## src/rtl/kf_pkg.sv

```systemverilog
// kf_pkg -- shared definitions for the kf_seq program sequencer.
//
// Holds the opcode values, the sequencer state encoding and the bit
// positions of each field inside the 18-bit instruction word
// {op[2:0], dst[4:0], srca[4:0], srcb[4:0]}.
package kf_pkg;

  localparam int INSTR_W  = 18;
  localparam int FIELD_W  = 5;

  localparam int OP_MSB   = 17;
  localparam int OP_LSB   = 15;
  localparam int DST_MSB  = 14;
  localparam int DST_LSB  = 10;
  localparam int SRCA_MSB = 9;
  localparam int SRCA_LSB = 5;
  localparam int SRCB_MSB = 4;
  localparam int SRCB_LSB = 0;

  localparam logic [2:0] OP_NOP  = 3'd0;
  localparam logic [2:0] OP_RD   = 3'd1;
  localparam logic [2:0] OP_WR   = 3'd2;
  localparam logic [2:0] OP_WQ   = 3'd3;
  localparam logic [2:0] OP_WD   = 3'd4;
  localparam logic [2:0] OP_WAIT = 3'd5;
  localparam logic [2:0] OP_ILL  = 3'd6;
  localparam logic [2:0] OP_HALT = 3'd7;

  typedef enum logic [2:0] {
    ST_IDLE,
    ST_FETCH,
    ST_EXEC,
    ST_WAIT,
    ST_DONE
  } state_t;

  // Pull the opcode field out of an instruction word.
  function automatic logic [2:0] instrOp(input logic [INSTR_W-1:0] instrWord);
    return instrWord[OP_MSB:OP_LSB];
  endfunction

endpackage

```

## src/rtl/kf_seq.sv

```systemverilog
// kf_seq -- small microprogram sequencer driving a data bank, two
// accumulators and an external arithmetic unit.
//
// Ports:
//   clk       in   clock, all state changes on the rising edge
//   rst       in   synchronous active-high reset
//   start     in   launch program at pc=0 (only looked at while idle)
//   last_pc   in   index of the final instruction
//   pc        out  program memory address (memory answers one cycle later)
//   instr     in   instruction word {op, dst, srca, srcb}
//   alu_done  in   arithmetic unit completion pulse (only used while waiting)
//   dira      out  data bank address A (read or write)
//   dirb      out  data bank address B (read)
//   write     out  data bank write enable
//   rq_we     out  RQ accumulator write enable
//   rd_we     out  RD accumulator write enable
//   alu_go    out  operand-valid pulse to the arithmetic unit
//   busy      out  high whenever the sequencer is not idle
//   done      out  one-cycle completion pulse
//   err       out  sticky error (illegal opcode or WAIT timeout)
module kf_seq
  import kf_pkg::*;
#(
  parameter int ADDRW = 5,
  parameter int PCW   = 6,
  parameter int TMO   = 255
) (
  input  logic               clk,
  input  logic               rst,
  input  logic               start,
  input  logic [PCW-1:0]     last_pc,
  output logic [PCW-1:0]     pc,
  input  logic [INSTR_W-1:0] instr,
  input  logic               alu_done,
  output logic [ADDRW-1:0]   dira,
  output logic [ADDRW-1:0]   dirb,
  output logic               write,
  output logic               rq_we,
  output logic               rd_we,
  output logic               alu_go,
  output logic               busy,
  output logic               done,
  output logic               err
);

  // The wait counter only ever has to reach TMO-1 before timing out.
  localparam int CNTW = (TMO < 2) ? 1 : $clog2(TMO);

  state_t              r_state;
  state_t              w_stateNext;
  logic [PCW-1:0]      r_pc;
  logic [PCW-1:0]      w_pcNext;
  logic                r_err;
  logic                w_errNext;
  logic [CNTW-1:0]     r_waitCnt;
  logic [CNTW-1:0]     w_waitCntNext;
  logic                w_advance;

  logic [2:0]          w_op;
  logic [FIELD_W-1:0]  w_dst;
  logic [FIELD_W-1:0]  w_srcA;
  logic [FIELD_W-1:0]  w_srcB;

  assign w_op   = instrOp(instr);
  assign w_dst  = instr[DST_MSB:DST_LSB];
  assign w_srcA = instr[SRCA_MSB:SRCA_LSB];
  assign w_srcB = instr[SRCB_MSB:SRCB_LSB];

  assign pc  = r_pc;
  assign err = r_err;

  // State register plus the pc, sticky error and wait counter. Reset is
  // checked first so it beats start and alu_done arriving in the same cycle.
  always_ff @(posedge clk) begin
    if (rst) begin
      r_state   <= ST_IDLE;
      r_pc      <= '0;
      r_err     <= 1'b0;
      r_waitCnt <= '0;
    end else begin
      r_state   <= w_stateNext;
      r_pc      <= w_pcNext;
      r_err     <= w_errNext;
      r_waitCnt <= w_waitCntNext;
    end
  end

  // Next-state and output decode. Strobes and bank addresses are purely
  // combinational from the current state and the opcode on instr, so they
  // are only ever non-zero while executing. Finishing an ordinary
  // instruction (or a WAIT that saw alu_done) is funnelled through
  // w_advance so the "stop at last_pc, never wrap" rule lives in one place.
  always_comb begin
    w_stateNext   = r_state;
    w_pcNext      = r_pc;
    w_errNext     = r_err;
    w_waitCntNext = r_waitCnt;
    w_advance     = 1'b0;
    dira          = '0;
    dirb          = '0;
    write         = 1'b0;
    rq_we         = 1'b0;
    rd_we         = 1'b0;
    alu_go        = 1'b0;
    busy          = (r_state != ST_IDLE);
    done          = 1'b0;

    case (r_state)
      ST_IDLE: begin
        if (start) begin
          w_stateNext   = ST_FETCH;
          w_pcNext      = '0;
          w_errNext     = 1'b0;
          w_waitCntNext = '0;
        end
      end

      ST_FETCH: begin
        w_stateNext = ST_EXEC;
      end

      ST_EXEC: begin
        case (w_op)
          OP_RD: begin
            dira      = ADDRW'(w_srcA);
            dirb      = ADDRW'(w_srcB);
            alu_go    = 1'b1;
            w_advance = 1'b1;
          end
          OP_WR: begin
            dira      = ADDRW'(w_dst);
            write     = 1'b1;
            w_advance = 1'b1;
          end
          OP_WQ: begin
            rq_we     = 1'b1;
            w_advance = 1'b1;
          end
          OP_WD: begin
            rd_we     = 1'b1;
            w_advance = 1'b1;
          end
          OP_WAIT: begin
            w_stateNext   = ST_WAIT;
            w_waitCntNext = '0;
          end
          OP_HALT: begin
            w_stateNext = ST_DONE;
          end
          OP_ILL: begin
            w_errNext = 1'b1;
            w_advance = 1'b1;
          end
          default: begin
            w_advance = 1'b1;
          end
        endcase
      end

      ST_WAIT: begin
        if (alu_done) begin
          w_advance = 1'b1;
        end else if (r_waitCnt == CNTW'(TMO - 1)) begin
          w_errNext   = 1'b1;
          w_stateNext = ST_DONE;
        end else begin
          w_waitCntNext = r_waitCnt + CNTW'(1);
        end
      end

      ST_DONE: begin
        done        = 1'b1;
        w_stateNext = ST_IDLE;
      end

      default: begin
        w_stateNext = ST_IDLE;
      end
    endcase

    if (w_advance) begin
      if (r_pc == last_pc) begin
        w_stateNext = ST_DONE;
      end else begin
        w_pcNext    = r_pc + PCW'(1);
        w_stateNext = ST_FETCH;
      end
    end
  end

endmodule
```

## config.mk

```make
export PLATFORM = ihp-sg13g2
export DESIGN_NAME = kf_seq
export DESIGN_NICKNAME = d
export VERILOG_FILES = /design/src/rtl/kf_pkg.sv /design/src/rtl/kf_seq.sv
export SDC_FILE = /design/constraint.sdc
export NUM_CORES = 1
export LEC_CHECK = 0
export ABC_AREA = 0
export BUFFER_PORTS_ARGS = -buffer_cell sg13g2_buf_2
export CORE_UTILIZATION = 31
export DETAILED_ROUTE_END_ITERATION = 16
export PLACE_DENSITY = 0.66
export SETUP_SLACK_MARGIN = 0.5
export SYNTH_ARGS = -nofsm -noshare
export SYNTH_HDL_FRONTEND = slang
export SYNTH_SLANG_ARGS = --single-unit
```

## constraint.sdc

```tcl
create_clock -name clk -period 1.1 [get_ports clk]
set_input_delay 0.11 -clock clk [delete_from_list [all_inputs] [get_ports clk]]
set_output_delay 0.11 -clock clk [all_outputs]
set_load 0.05 [all_outputs]
```

# Word-level counts from Yosys, hierarchy flattened
# Index checks and enable logic that the tools add are counted.
[totals] elab_cells=73 ramBits=0 latchBits=0 mem_count=0 romBits=0 inputBits=28 register_bits=18
[op_classes] eq_ne=23 addsub=2 reduce_logical=7 bitwise_logic=0 shifts=0 n_div=0 multipliers=0 order_cmp=0 n_mux=37
[op_table] cell="2-to-1 mux 8 bit" count=4
[op_table] cell="2-to-1 mux 6 bit" count=4
[op_table] cell="case mux 8 bit (3 select lines)" count=1
[op_table] cell="== test 3 bit, second input constant" count=5
[op_table] cell="2-to-1 mux 1 bit" count=15
[op_table] cell="2-to-1 mux 3 bit" count=5
[op_table] cell="2-to-1 mux 5 bit" count=3
[op_table] cell="== test 3 x 2 -> 1 bit, second input constant" count=4
[op_table] cell="case mux 3 bit (4 select lines)" count=1
[op_table] cell="inequality test 2 bit, second input constant" count=5
[op_table] cell="case mux 5 bit (2 select lines)" count=1
[op_table] cell="AND reduction 5 bit" count=2
[op_table] cell="inequality test 3 bit, second input constant" count=3
[op_table] cell="adder 8 x 1 -> 8 bit, second input constant" count=1
[op_table] cell="== test 8 bit, second input constant" count=1
[op_table] cell="adder 6 x 1 -> 6 bit, second input constant" count=1
[op_table] cell="== test 3 x 1 -> 1 bit, second input constant" count=2
[op_table] cell="== test 6 bit" count=1
[op_table] cell="case mux 3 bit (2 select lines)" count=1
[op_table] cell="nonzero test 3 bit" count=2
[op_table] cell="inequality test 4 bit, second input constant" count=1
[op_table] cell="AND reduction 4 bit" count=1
[op_table] cell="zero test 3 bit" count=1
[op_table] cell="case mux 1 bit (3 select lines)" count=1
[op_table] cell="3 further kinds" count=3

# Logic depth before layout (Yosys ltp)
# Gate-level depths: netlist of the first run.
[logic_depth] word_depth=6 mapped_depth=6 ltp_nobuf=5

# Worst setup path before layout of the first run
# No wires, ideal clock.
[synth_path] kind="register -> output" startpoint="register r_state[1]" endpoint="output port dira[0]" path_stages_with_launch=6 slack_ns=-0.466 path_buffers=0 t_arrival_ns=1.456 required_time_ns=0.990 path_cell_list="dfrbpq_1 nor2b_1 nand2_1 nor4_2 a22oi_1 inv_1"
[synth_between] elab_chain_cells=2
[synth_rtl] item="from (decl)" line_no="kf_seq.sv:49" text="state_t r_state;"
[synth_rtl] item="from (signal assigned)" line_no="kf_seq.sv:81" text="r_state <= w_stateNext;"
[synth_rtl] item="== test 3 x 2 -> 1 bit" line_no="kf_seq.sv:108" text="case (r_state)"
[synth_rtl] item="2-to-1 mux 5 bit" line_no="kf_seq.sv:108"
[synth_rtl] item="to (decl)" line_no="kf_seq.sv:35" text="output logic [ADDRW-1:0] dira,"
# Every way passes these cells.

# Final worst setup path of the first run
[layout_path] startpoint="register r_state[1]" endpoint="register r_waitCnt[5]"
[layout_between] elab_chain_cells=3
[layout_rtl] item="== test 3 x 2 -> 1 bit or zero test 3 bit (tied branches)" line_no="kf_seq.sv:108"
[layout_rtl] item="inequality test 2 bit (no line) or nonzero test 3 bit (tied branches)"
[layout_rtl] item="AND reduction 5 bit (no line)"
[layout_rtl] item="to (signal assigned)" line_no="kf_seq.sv:84" text="r_waitCnt <= w_waitCntNext;"
[layout_rtl] item="to (decl)" line_no="kf_seq.sv:55" text="logic [CNTW-1:0] r_waitCnt;"
# Parallel ways exist; a longest one is shown, timed or not.
# A chain may end at the register's enable or synchronous reset.

==> results.rst, run 1 <==
.. list-table::
   :header-rows: 1

   * - Metric
     - Value
   * - Final Instance Count excl. Fillers
     - 278
   * - Via count of the first global-routing pass
     - 1,487
   * - Achievable frequency
     - 817.2 MHz
   * - Residual DRC
     - 0
   * - Weighted congestion reported at the end of routability-driven placement
     - 0.4793
   * - Initial antenna violation count
     - 0
   * - Path type of the worst min-delay path
     - in2reg
   * - Series of cell instances along the critical path
     - nor2b_2 -> buf_1 -> buf_2 -> and3_1 -> or4_1 -> buf_2 -> or3_1 -> a21oi_2
   * - Clk pin slew, worst setup/hold paths
     - 0.04 ns
   * - R2r startpoint
     - r_state[1]
   * - Slew of the pin with the lowest slew margin
     - 0.1701 ns
   * - Sequential cell area
     - 905.4 sq um
   * - Number of iterations in the first detailed-routing pass
     - 4
   * - CP peak stage delay
     - 0.24 ns
   * - Total overflow reported by the global router
     - 0
   * - Total routed wirelength
     - 5.922 mm
   * - Clock root buffer
     - sg13g2_buf_4
   * - Clock sink total
     - 18
   * - Final Slew Violations
     - 0
   * - Total length of routed Metal3 wires
     - 2.633 mm
   * - Share of the synthesized area in compound gates (AO/OA/AOI/OAI)
     - 14.14%
   * - Count of mapped cells out of synthesis
     - 162
   * - Buffering stage count on the worst path with inverters included
     - 3
   * - Highest-count cells in the layout ignoring fill and taps
     - sg13g2_buf_2, sg13g2_buf_8, sg13g2_buf_1
   * - Standby leakage power
     - 0.2263 uW
   * - Flops & latches, synth
     - 18
   * - Initial Utilization
     - 32.13%
   * - Total negative slack for setup checks
     - -1.594 ns
   * - # fillers
     - 418
   * - Number of buffers created by CTS
     - 5
   * - Crit path launch type
     - flip-flop
   * - R2R cell count
     - 8
   * - Routed Antenna Nets
     - 0
   * - Share of the clock period used by the worst path
     - 111.2%
   * - CTS tree
     - built
   * - Die height
     - 120.6 um
   * - Sequential element share of the synthesized area
     - 38.85%
   * - Rows
     - 22
   * - Critical hold path startpoint
     - rst
   * - Max IR drop VDD
     - 4454 uV
   * - DR vias
     - 1,451
   * - Largest net degree at the start of global routing
     - 9
   * - Number of primary I/O pins
     - 51
   * - Cell depth of the worst min-delay path
     - 3
   * - Net count, final
     - 305
   * - Number of inserted diodes
     - 0
   * - Final worst slack
     - -0.1237 ns
   * - Crit Path Max Fanout
     - 4
   * - Worst EP arrival
     - 1.29 ns
   * - WL/cell
     - 21.30 um
   * - Core occupancy in the finished layout
     - 55.65%
   * - Run status
     - finished with violations
   * - Max-fanout violation count
     - 0
   * - Signed area change from the synthesized netlist to the final layout
     - 73.22%
   * - Internal reg-to-reg setup slack
     - -0.12 ns
   * - Share of post-route cells with drive strength above 1
     - 44.60%
   * - End point of the worst hold path
     - r_state[2]
   * - Post-synthesis share of cell area spent on xor and xnor gates
     - 5.116%
   * - Setup clock skew after layout
     - 0.004324 ns
   * - YS warnings
     - 1
   * - Crit path required time
     - 1.17 ns
   * - Synthesized-area fraction occupied by and/or/nand/nor cells
     - 32.62%
   * - Worst reg2reg endpoint
     - r_waitCnt[5]
   * - Number of setup violations in the final report
     - 25
   * - PortBufs
     - 50
   * - Skew-Pair Late Insertion Delay
     - 0.19 ns
   * - Count of inserted tapcells
     - 0
   * - Sum of Metal4 wire segment lengths after detailed routing
     - 76 um
   * - CORE AREA
     - 7065 sq um
   * - Cell repeated most along the worst path
     - sg13g2_buf_2
   * - Post-synthesis mux area share
     - 3.198%
   * - Clock period minus worst slack
     - 1.224 ns
   * - WHS
     - 0.1650 ns
   * - Number of placed instances with taps included
     - 244
   * - Horizontal die dimension
     - 120.6 um
   * - Mean post-synth cell area
     - 14.01 sq um
   * - Pwr/cell area
     - 483.6 nW/um^2
   * - Global-route wire length before repair
     - 9.086 mm
   * - Unrepaired setup endpoints after global routing
     - true
   * - Count of endpoints failing hold in the final timing report
     - 0
   * - Tot Pwr
     - 1901 uW
   * - Slowest stage cell on the critical path
     - sg13g2_or4_1
   * - DRT Metal2 WL
     - 3.213 mm
   * - Max H-tree Level
     - 2
   * - Area of the die
     - 14,540 sq um
   * - First-iteration detailed-routing DRC count
     - 92
   * - Number of distinct library cell variants in the gate-level netlist after synthesis
     - 29
   * - Worst rel slew slack
     - 93.22%
   * - Element type at the critical path end
     - flip-flop
   * - Total routing usage reported by global routing
     - 5.675%
   * - WS Path Type
     - reg2reg
   * - Dominant combinational cell family by area after synthesis
     - simple AND/OR/NAND/NOR gates
   * - Post-CTS Hold Fix Bufs
     - 0
   * - Area of the mapped netlist
     - 2270 sq um
   * - Detailed Place HPWL
     - 4.056 mm
   * - Failing checks
     - setup timing
   * - Maximum buffer depth of the clock tree
     - 2
   * - Max_cap viols
     - 0
   * - Top delay family on crit path
     - simple AND/OR/NAND/NOR gates
   * - Most frequent standard cell in the layout excluding fill and tap cells
     - sg13g2_buf_2
   * - Footprint of the multi-input gates
     - 1383 sq um
   * - Via density
     - 5.219
==> synthesized netlist by cell type <==
library cell | instances | area, sq um
sg13g2_o21ai_1 | 9 | 81.65
sg13g2_nand2_1 | 10 | 72.58
sg13g2_buf_2 | 1 | 9.072
sg13g2_and2_1 | 10 | 90.72
sg13g2_nor3_1 | 3 | 27.22
sg13g2_and4_1 | 1 | 14.52
sg13g2_nand3b_1 | 2 | 25.40
sg13g2_nor4_2 | 2 | 43.55
sg13g2_buf_1 | 2 | 14.52
sg13g2_a22oi_1 | 6 | 65.09
sg13g2_nand4_1 | 3 | 32.66
sg13g2_a21o_1 | 3 | 38.10
sg13g2_inv_1 | 17 | 92.53
sg13g2_and3_1 | 2 | 25.40
sg13g2_or3_1 | 6 | 76.20
sg13g2_a21oi_1 | 15 | 136.1
sg13g2_nand3_1 | 9 | 81.65
sg13g2_nand2b_1 | 3 | 27.22
sg13g2_buf_4 | 1 | 14.52
sg13g2_or4_1 | 2 | 29.03
sg13g2_nor2b_1 | 2 | 18.14
sg13g2_nor2_1 | 17 | 123.4
sg13g2_xnor2_1 | 1 | 14.52
sg13g2_nor4_1 | 4 | 43.55
sg13g2_tiehi | 1 | 7.258
sg13g2_mux2_1 | 4 | 72.58
sg13g2_dfrbpq_1 | 18 | 881.8
sg13g2_or2_1 | 1 | 9.072
sg13g2_xor2_1 | 7 | 101.6
==> timing repair <==
action	4_1_cts	5_1_grt
setup buffers	17	9
pin swaps	21	17
gates resized for setup	75	14
setup endpoints to repair	41	41
==> through the flow <==
step | cell area [sq um] | worst slack (ns)
5_1_grt | 3932 | -0.1852
2_1_floorplan | 2498 | -0.2881
3_5_place_dp | 3035 | -0.003382
4_1_cts | 3765 | -0.1067
3_3_place_gp | 3035 | 0.02769
6_report | 3932 | -0.1237
==> how the worst max path moves through the flow <==
stage	startpoint	to	slack [ns]	cells after the start
2_1_floorplan	r_state[1]	dira[0]	-0.29	5
3_3_place_gp	instr[16]	r_waitCnt[2]	0.03	7
3_5_place_dp	r_state[1]	dira[3]	-0.003	7
4_1_cts	r_state[1]	dira[3]	-0.11	7
5_1_grt	r_state[1]	dira[3]	-0.19	7
6_report	r_state[1]	r_waitCnt[5]	-0.12	8
==> worst register-to-register path, stage delays in order, from the launching register on <==
cell and delay [ns]:
sg13g2_dfrbpq_2 0.19, sg13g2_nor2b_2 0.09, sg13g2_buf_1 0.07, sg13g2_buf_2 0.08
sg13g2_and3_1 0.09, sg13g2_or4_1 0.24, sg13g2_buf_2 0.12, sg13g2_or3_1 0.16
sg13g2_a21oi_2 0.07
==> cell type report <==
| type | instances | area share [%] |
|---|---|---|
| multi-input combinational | 122 | 35.16 |
| clock buffer | 6 | 2.030 |
| timing repair buffer | 95 | 33.55 |
| sequential | 18 | 23.03 |
| inverter | 17 | 2.630 |
| clock inverter | 2 | 0.2769 |
| tie | 18 | 3.323 |
==> logic make-up (layout without fill, tap and decap cells) <==
family | after synthesis | count (layout)
DFF | 18 | 18
xor gates and xnor gates | 8 | 8
buffers and inverters | 21 | 120
and+or+nand+nor | 77 | 77
AOI/OAI and AO/OA | 33 | 33
other | 1 | 18
muxes | 4 | 4
==> routing by layer <==
metal,GRT usage [%],vias to the layer above,share of wire (%)
Metal2,14.85,642,54
Metal5,0,-,0
Metal1,-,786,-
Metal4,0,0,1.3
Metal3,8.599,23,44
==> sequential cells by signal, summed over array words and instances (netlist names) <==
name / cells
err: 1
r_waitCnt: 8
pc: 6
r_state: 3
==> report_power, final <==
group	switching (uW)	internal (uW)	total [uW]
registers	27.8	949	976
clock network	160	183	343
logic	288	294	582
Power figures use the tool's default switching activity.
==> run 2: changes to the inputs <==
--- a/config.mk
+++ b/config.mk
@@ -7,9 +7,9 @@
 export LEC_CHECK = 0
 export ABC_AREA = 0
 export BUFFER_PORTS_ARGS = -buffer_cell sg13g2_buf_2
-export CORE_UTILIZATION = 31
+export CORE_UTILIZATION = 46
 export DETAILED_ROUTE_END_ITERATION = 16
-export PLACE_DENSITY = 0.66
+export PLACE_DENSITY = 0.88
 export SETUP_SLACK_MARGIN = 0.5
 export SYNTH_ARGS = -nofsm -noshare
 export SYNTH_HDL_FRONTEND = slang
==> run 2 against run 1 <==
  * The run still ends with setup timing unresolved
  * Core utilization is 29 points higher
  * Non-clock buffer count is 4 higher
  * Routed wire length is 33% higher
  * Clock power is 6% higher
  * Largest power group unchanged
  * Critical endpoint is now r_waitCnt[6]
  * Count of clock-buffer cells in the layout stayed put
==> results.rst, run 2 (synthesis gave the netlist of run 1 again) <==
.. list-table::
   :header-rows: 1

   * - Metric
     - Value
   * - Run status
     - finished with violations
   * - Failing checks
     - setup timing
   * - WHS
     - 0.1776 ns (+0.01257 ns)
   * - Total routing usage reported by global routing
     - 8.917% (+3.2 points)
   * - Clock root buffer
     - sg13g2_buf_4
   * - Clock sink total
     - 18 (unchanged)
   * - CTS tree
     - built
   * - Share of the clock period used by the worst path
     - 114.5% (+3.2 points)
   * - Via count of the first global-routing pass
     - 1,505 (+1.2%)
   * - Horizontal die dimension
     - 105.2 um (-13%)
   * - Max IR drop VDD
     - 4819 uV (+8.2%)
   * - Share of post-route cells with drive strength above 1
     - 45.04% (+0.43 points)
   * - Final worst slack
     - -0.1592 ns (-0.03549 ns)
   * - Global-route wire length before repair
     - 10.62 mm (+17%)
   * - Die height
     - 105.2 um (-13%)
   * - Clock network fraction of total power
     - 18.1% (about the same)
   * - Via density
     - 6.096 (+17%)
   * - Max H-tree Level
     - 2 (unchanged)
   * - Initial antenna violation count
     - 0 (unchanged)
   * - Initial Utilization
     - 47.93% (+16 points)
   * - Pwr/cell area
     - 499.7 nW/um^2 (+3.3%)
   * - WS Path Type
     - reg2reg
   * - Number of inserted diodes
     - 0 (unchanged)
   * - Highest-count cells in the layout ignoring fill and taps
     - sg13g2_buf_2, sg13g2_buf_8, sg13g2_buf_1
   * - Count of inserted tapcells
     - 0 (unchanged)
   * - CORE AREA
     - 4736 sq um (-33%)
   * - Max_cap viols
     - 0 (unchanged)
   * - Switching power of the nets
     - 539.3 uW (+13%)
   * - Net count, final
     - 309 (+1.3%)
   * - DR vias
     - 1,719 (+18%)
   * - Routed Antenna Nets
     - 0 (unchanged)
   * - Standby leakage power
     - 0.09609 uW (-58%)
   * - Number of primary I/O pins
     - 51 (unchanged)
   * - Number of setup violations in the final report
     - 30 (+20%)
   * - Sequential cell fraction of total power
     - 48.8% (-2.6 points)
   * - Achievable frequency
     - 794.2 MHz (-2.8%)
   * - Area of the die
     - 11,080 sq um (-24%)
   * - Count of endpoints failing hold in the final timing report
     - 0 (unchanged)
   * - Element type at the critical path end
     - flip-flop
   * - Number of buffers created by CTS
     - 5 (unchanged)
   * - Worst EP arrival
     - 1.32 ns (+0.03 ns)
   * - Unrepaired setup endpoints after global routing
     - true
   * - Crit path launch type
     - flip-flop
   * - Weighted congestion reported at the end of routability-driven placement
     - 0.4843 (+1.0%)
   * - Slew of the pin with the lowest slew margin
     - 0.1871 ns (+0.01705 ns)
   * - Total routed wirelength
     - 7.874 mm (+33%)
   * - PortBufs
     - 50 (unchanged)
   * - Detailed Place HPWL
     - 4.057 mm (about the same)
   * - Rows
     - 18 (-18%)
   * - Signed area change from the synthesized netlist to the final layout
     - 76.10%
   * - Residual DRC
     - 0 (unchanged)
   * - Setup clock skew after layout
     - 0.008310 ns (+0.003986 ns)
   * - Largest register FFs
     - 8 (unchanged)
   * - Internal cell power
     - 1458 uW (+2.3%)
   * - Setup Slack @ Placement
     - -0.0001611 ns (+0.003221 ns)
   * - Maximum buffer depth of the clock tree
     - 2 (unchanged)
   * - Clock period minus worst slack
     - 1.259 ns (+0.03549 ns)
   * - Switching share of total power
     - 27.00% (+2.0 points)
   * - Skew-Pair Late Insertion Delay
     - 0.19 ns (about the same)
   * - Final Cell Area
     - 3997 sq um (+1.7%)
   * - Largest net degree at the start of global routing
     - 9 (unchanged)
   * - Post-CTS Hold Fix Bufs
     - 0 (unchanged)
   * - Total negative slack for setup checks
     - -2.843 ns (-1.249 ns)
   * - Crit path required time
     - 1.16 ns (about the same)
   * - Clk pin slew, worst setup/hold paths
     - 0.05 ns (about the same)
   * - Max-fanout violation count
     - 0 (unchanged)
   * - Share of power burned in combinational logic
     - 33.1% (+2.5 points)
   * - WL/cell
     - 27.92 um (+31%)
   * - Total overflow reported by the global router
     - 0 (unchanged)
   * - # fillers
     - 145 (-65%)
   * - Register bank with the most flops
     - r_waitCnt
   * - Placed cell areas
     - 3012 sq um (-0.78%)
   * - Crit Path Max Fanout
     - 5 (+1)
   * - Number of iterations in the first detailed-routing pass
     - 4 (unchanged)
   * - Final Slew Violations
     - 0 (unchanged)
   * - Worst rel slew slack
     - 92.54% (-0.68 points)
   * - Most frequent standard cell in the layout excluding fill and tap cells
     - sg13g2_buf_2
   * - Path type of the worst min-delay path
     - in2reg
   * - First-iteration detailed-routing DRC count
     - 181 (+97%)
run 2: cell types whose count changed in the layout (fill, tap and decap cells not counted), sizes merged:
cell	change
buf	+4
run 2: power groups by stage:
stage	logic, uW	clock network (uW)	registers (uW)
2_1_floorplan	233	0	1000
3_3_place_gp	372	0	981
3_5_place_dp	378	0	982
6_report	661	362	974
4_1_cts	565	355	967
5_1_grt	695	402	976
run 2: repair_timing:
action,4_1_cts,5_1_grt
resized for setup,82,14
setup buffers,19,13
pin swaps,28,10
endpoints found under the setup margin,41,41
cloned,0,0
run 2: metal layers:
metal / up-vias / track usage (%) / wire length (um)
Metal1: 797 / - / -
Metal2: 814 / 24.76 / 3942
Metal3: 106 / 12.24 / 3216
Metal4: 2 / 0.3556 / 713
Metal5: - / 0 / 1
run 2: critical path: stages (launching register included):
cell	delay, ns
sg13g2_dfrbpq_2	0.19
sg13g2_nor2b_2	0.09
sg13g2_buf_1	0.08
sg13g2_buf_2	0.09
sg13g2_and3_1	0.09
sg13g2_or4_1	0.25
sg13g2_buf_2	0.12
sg13g2_or3_1	0.15
sg13g2_a21oi_1	0.08
run 2: cell type report:
cell class	instances	area, sq um	area share, %
clock buffers	6	79.83	1.997
clock inverters	2	10.89	0.2724
repair buffers	99	1370	34.27
inverters	17	107.1	2.678
flip-flops and latches	18	907.2	22.70
multi-input cells	122	1392	34.82
tie cells	18	130.6	3.268
run 2: final timing paths:
path           startpoint      endpoint  slack [ns]  cells after the start
max            r_state[1]  r_waitCnt[6]       -0.16                      8
max reg2reg    r_state[1]  r_waitCnt[6]       -0.16                      8
min                   rst    r_state[2]        0.18                      3
min reg2reg  r_waitCnt[7]  r_waitCnt[7]        0.34                      2
run 2: metrics by stage:
step / utilization, % / std cells / total power (uW)
after CTS: 80.65 / 269 / 1888
final: 84.41 / 282 / 1997
after floorplan: - / 179 / 1237
after global placement: 63.60 / 242 / 1353
after detailed placement: 63.60 / 242 / 1360
after global routing: 84.41 / 282 / 2073
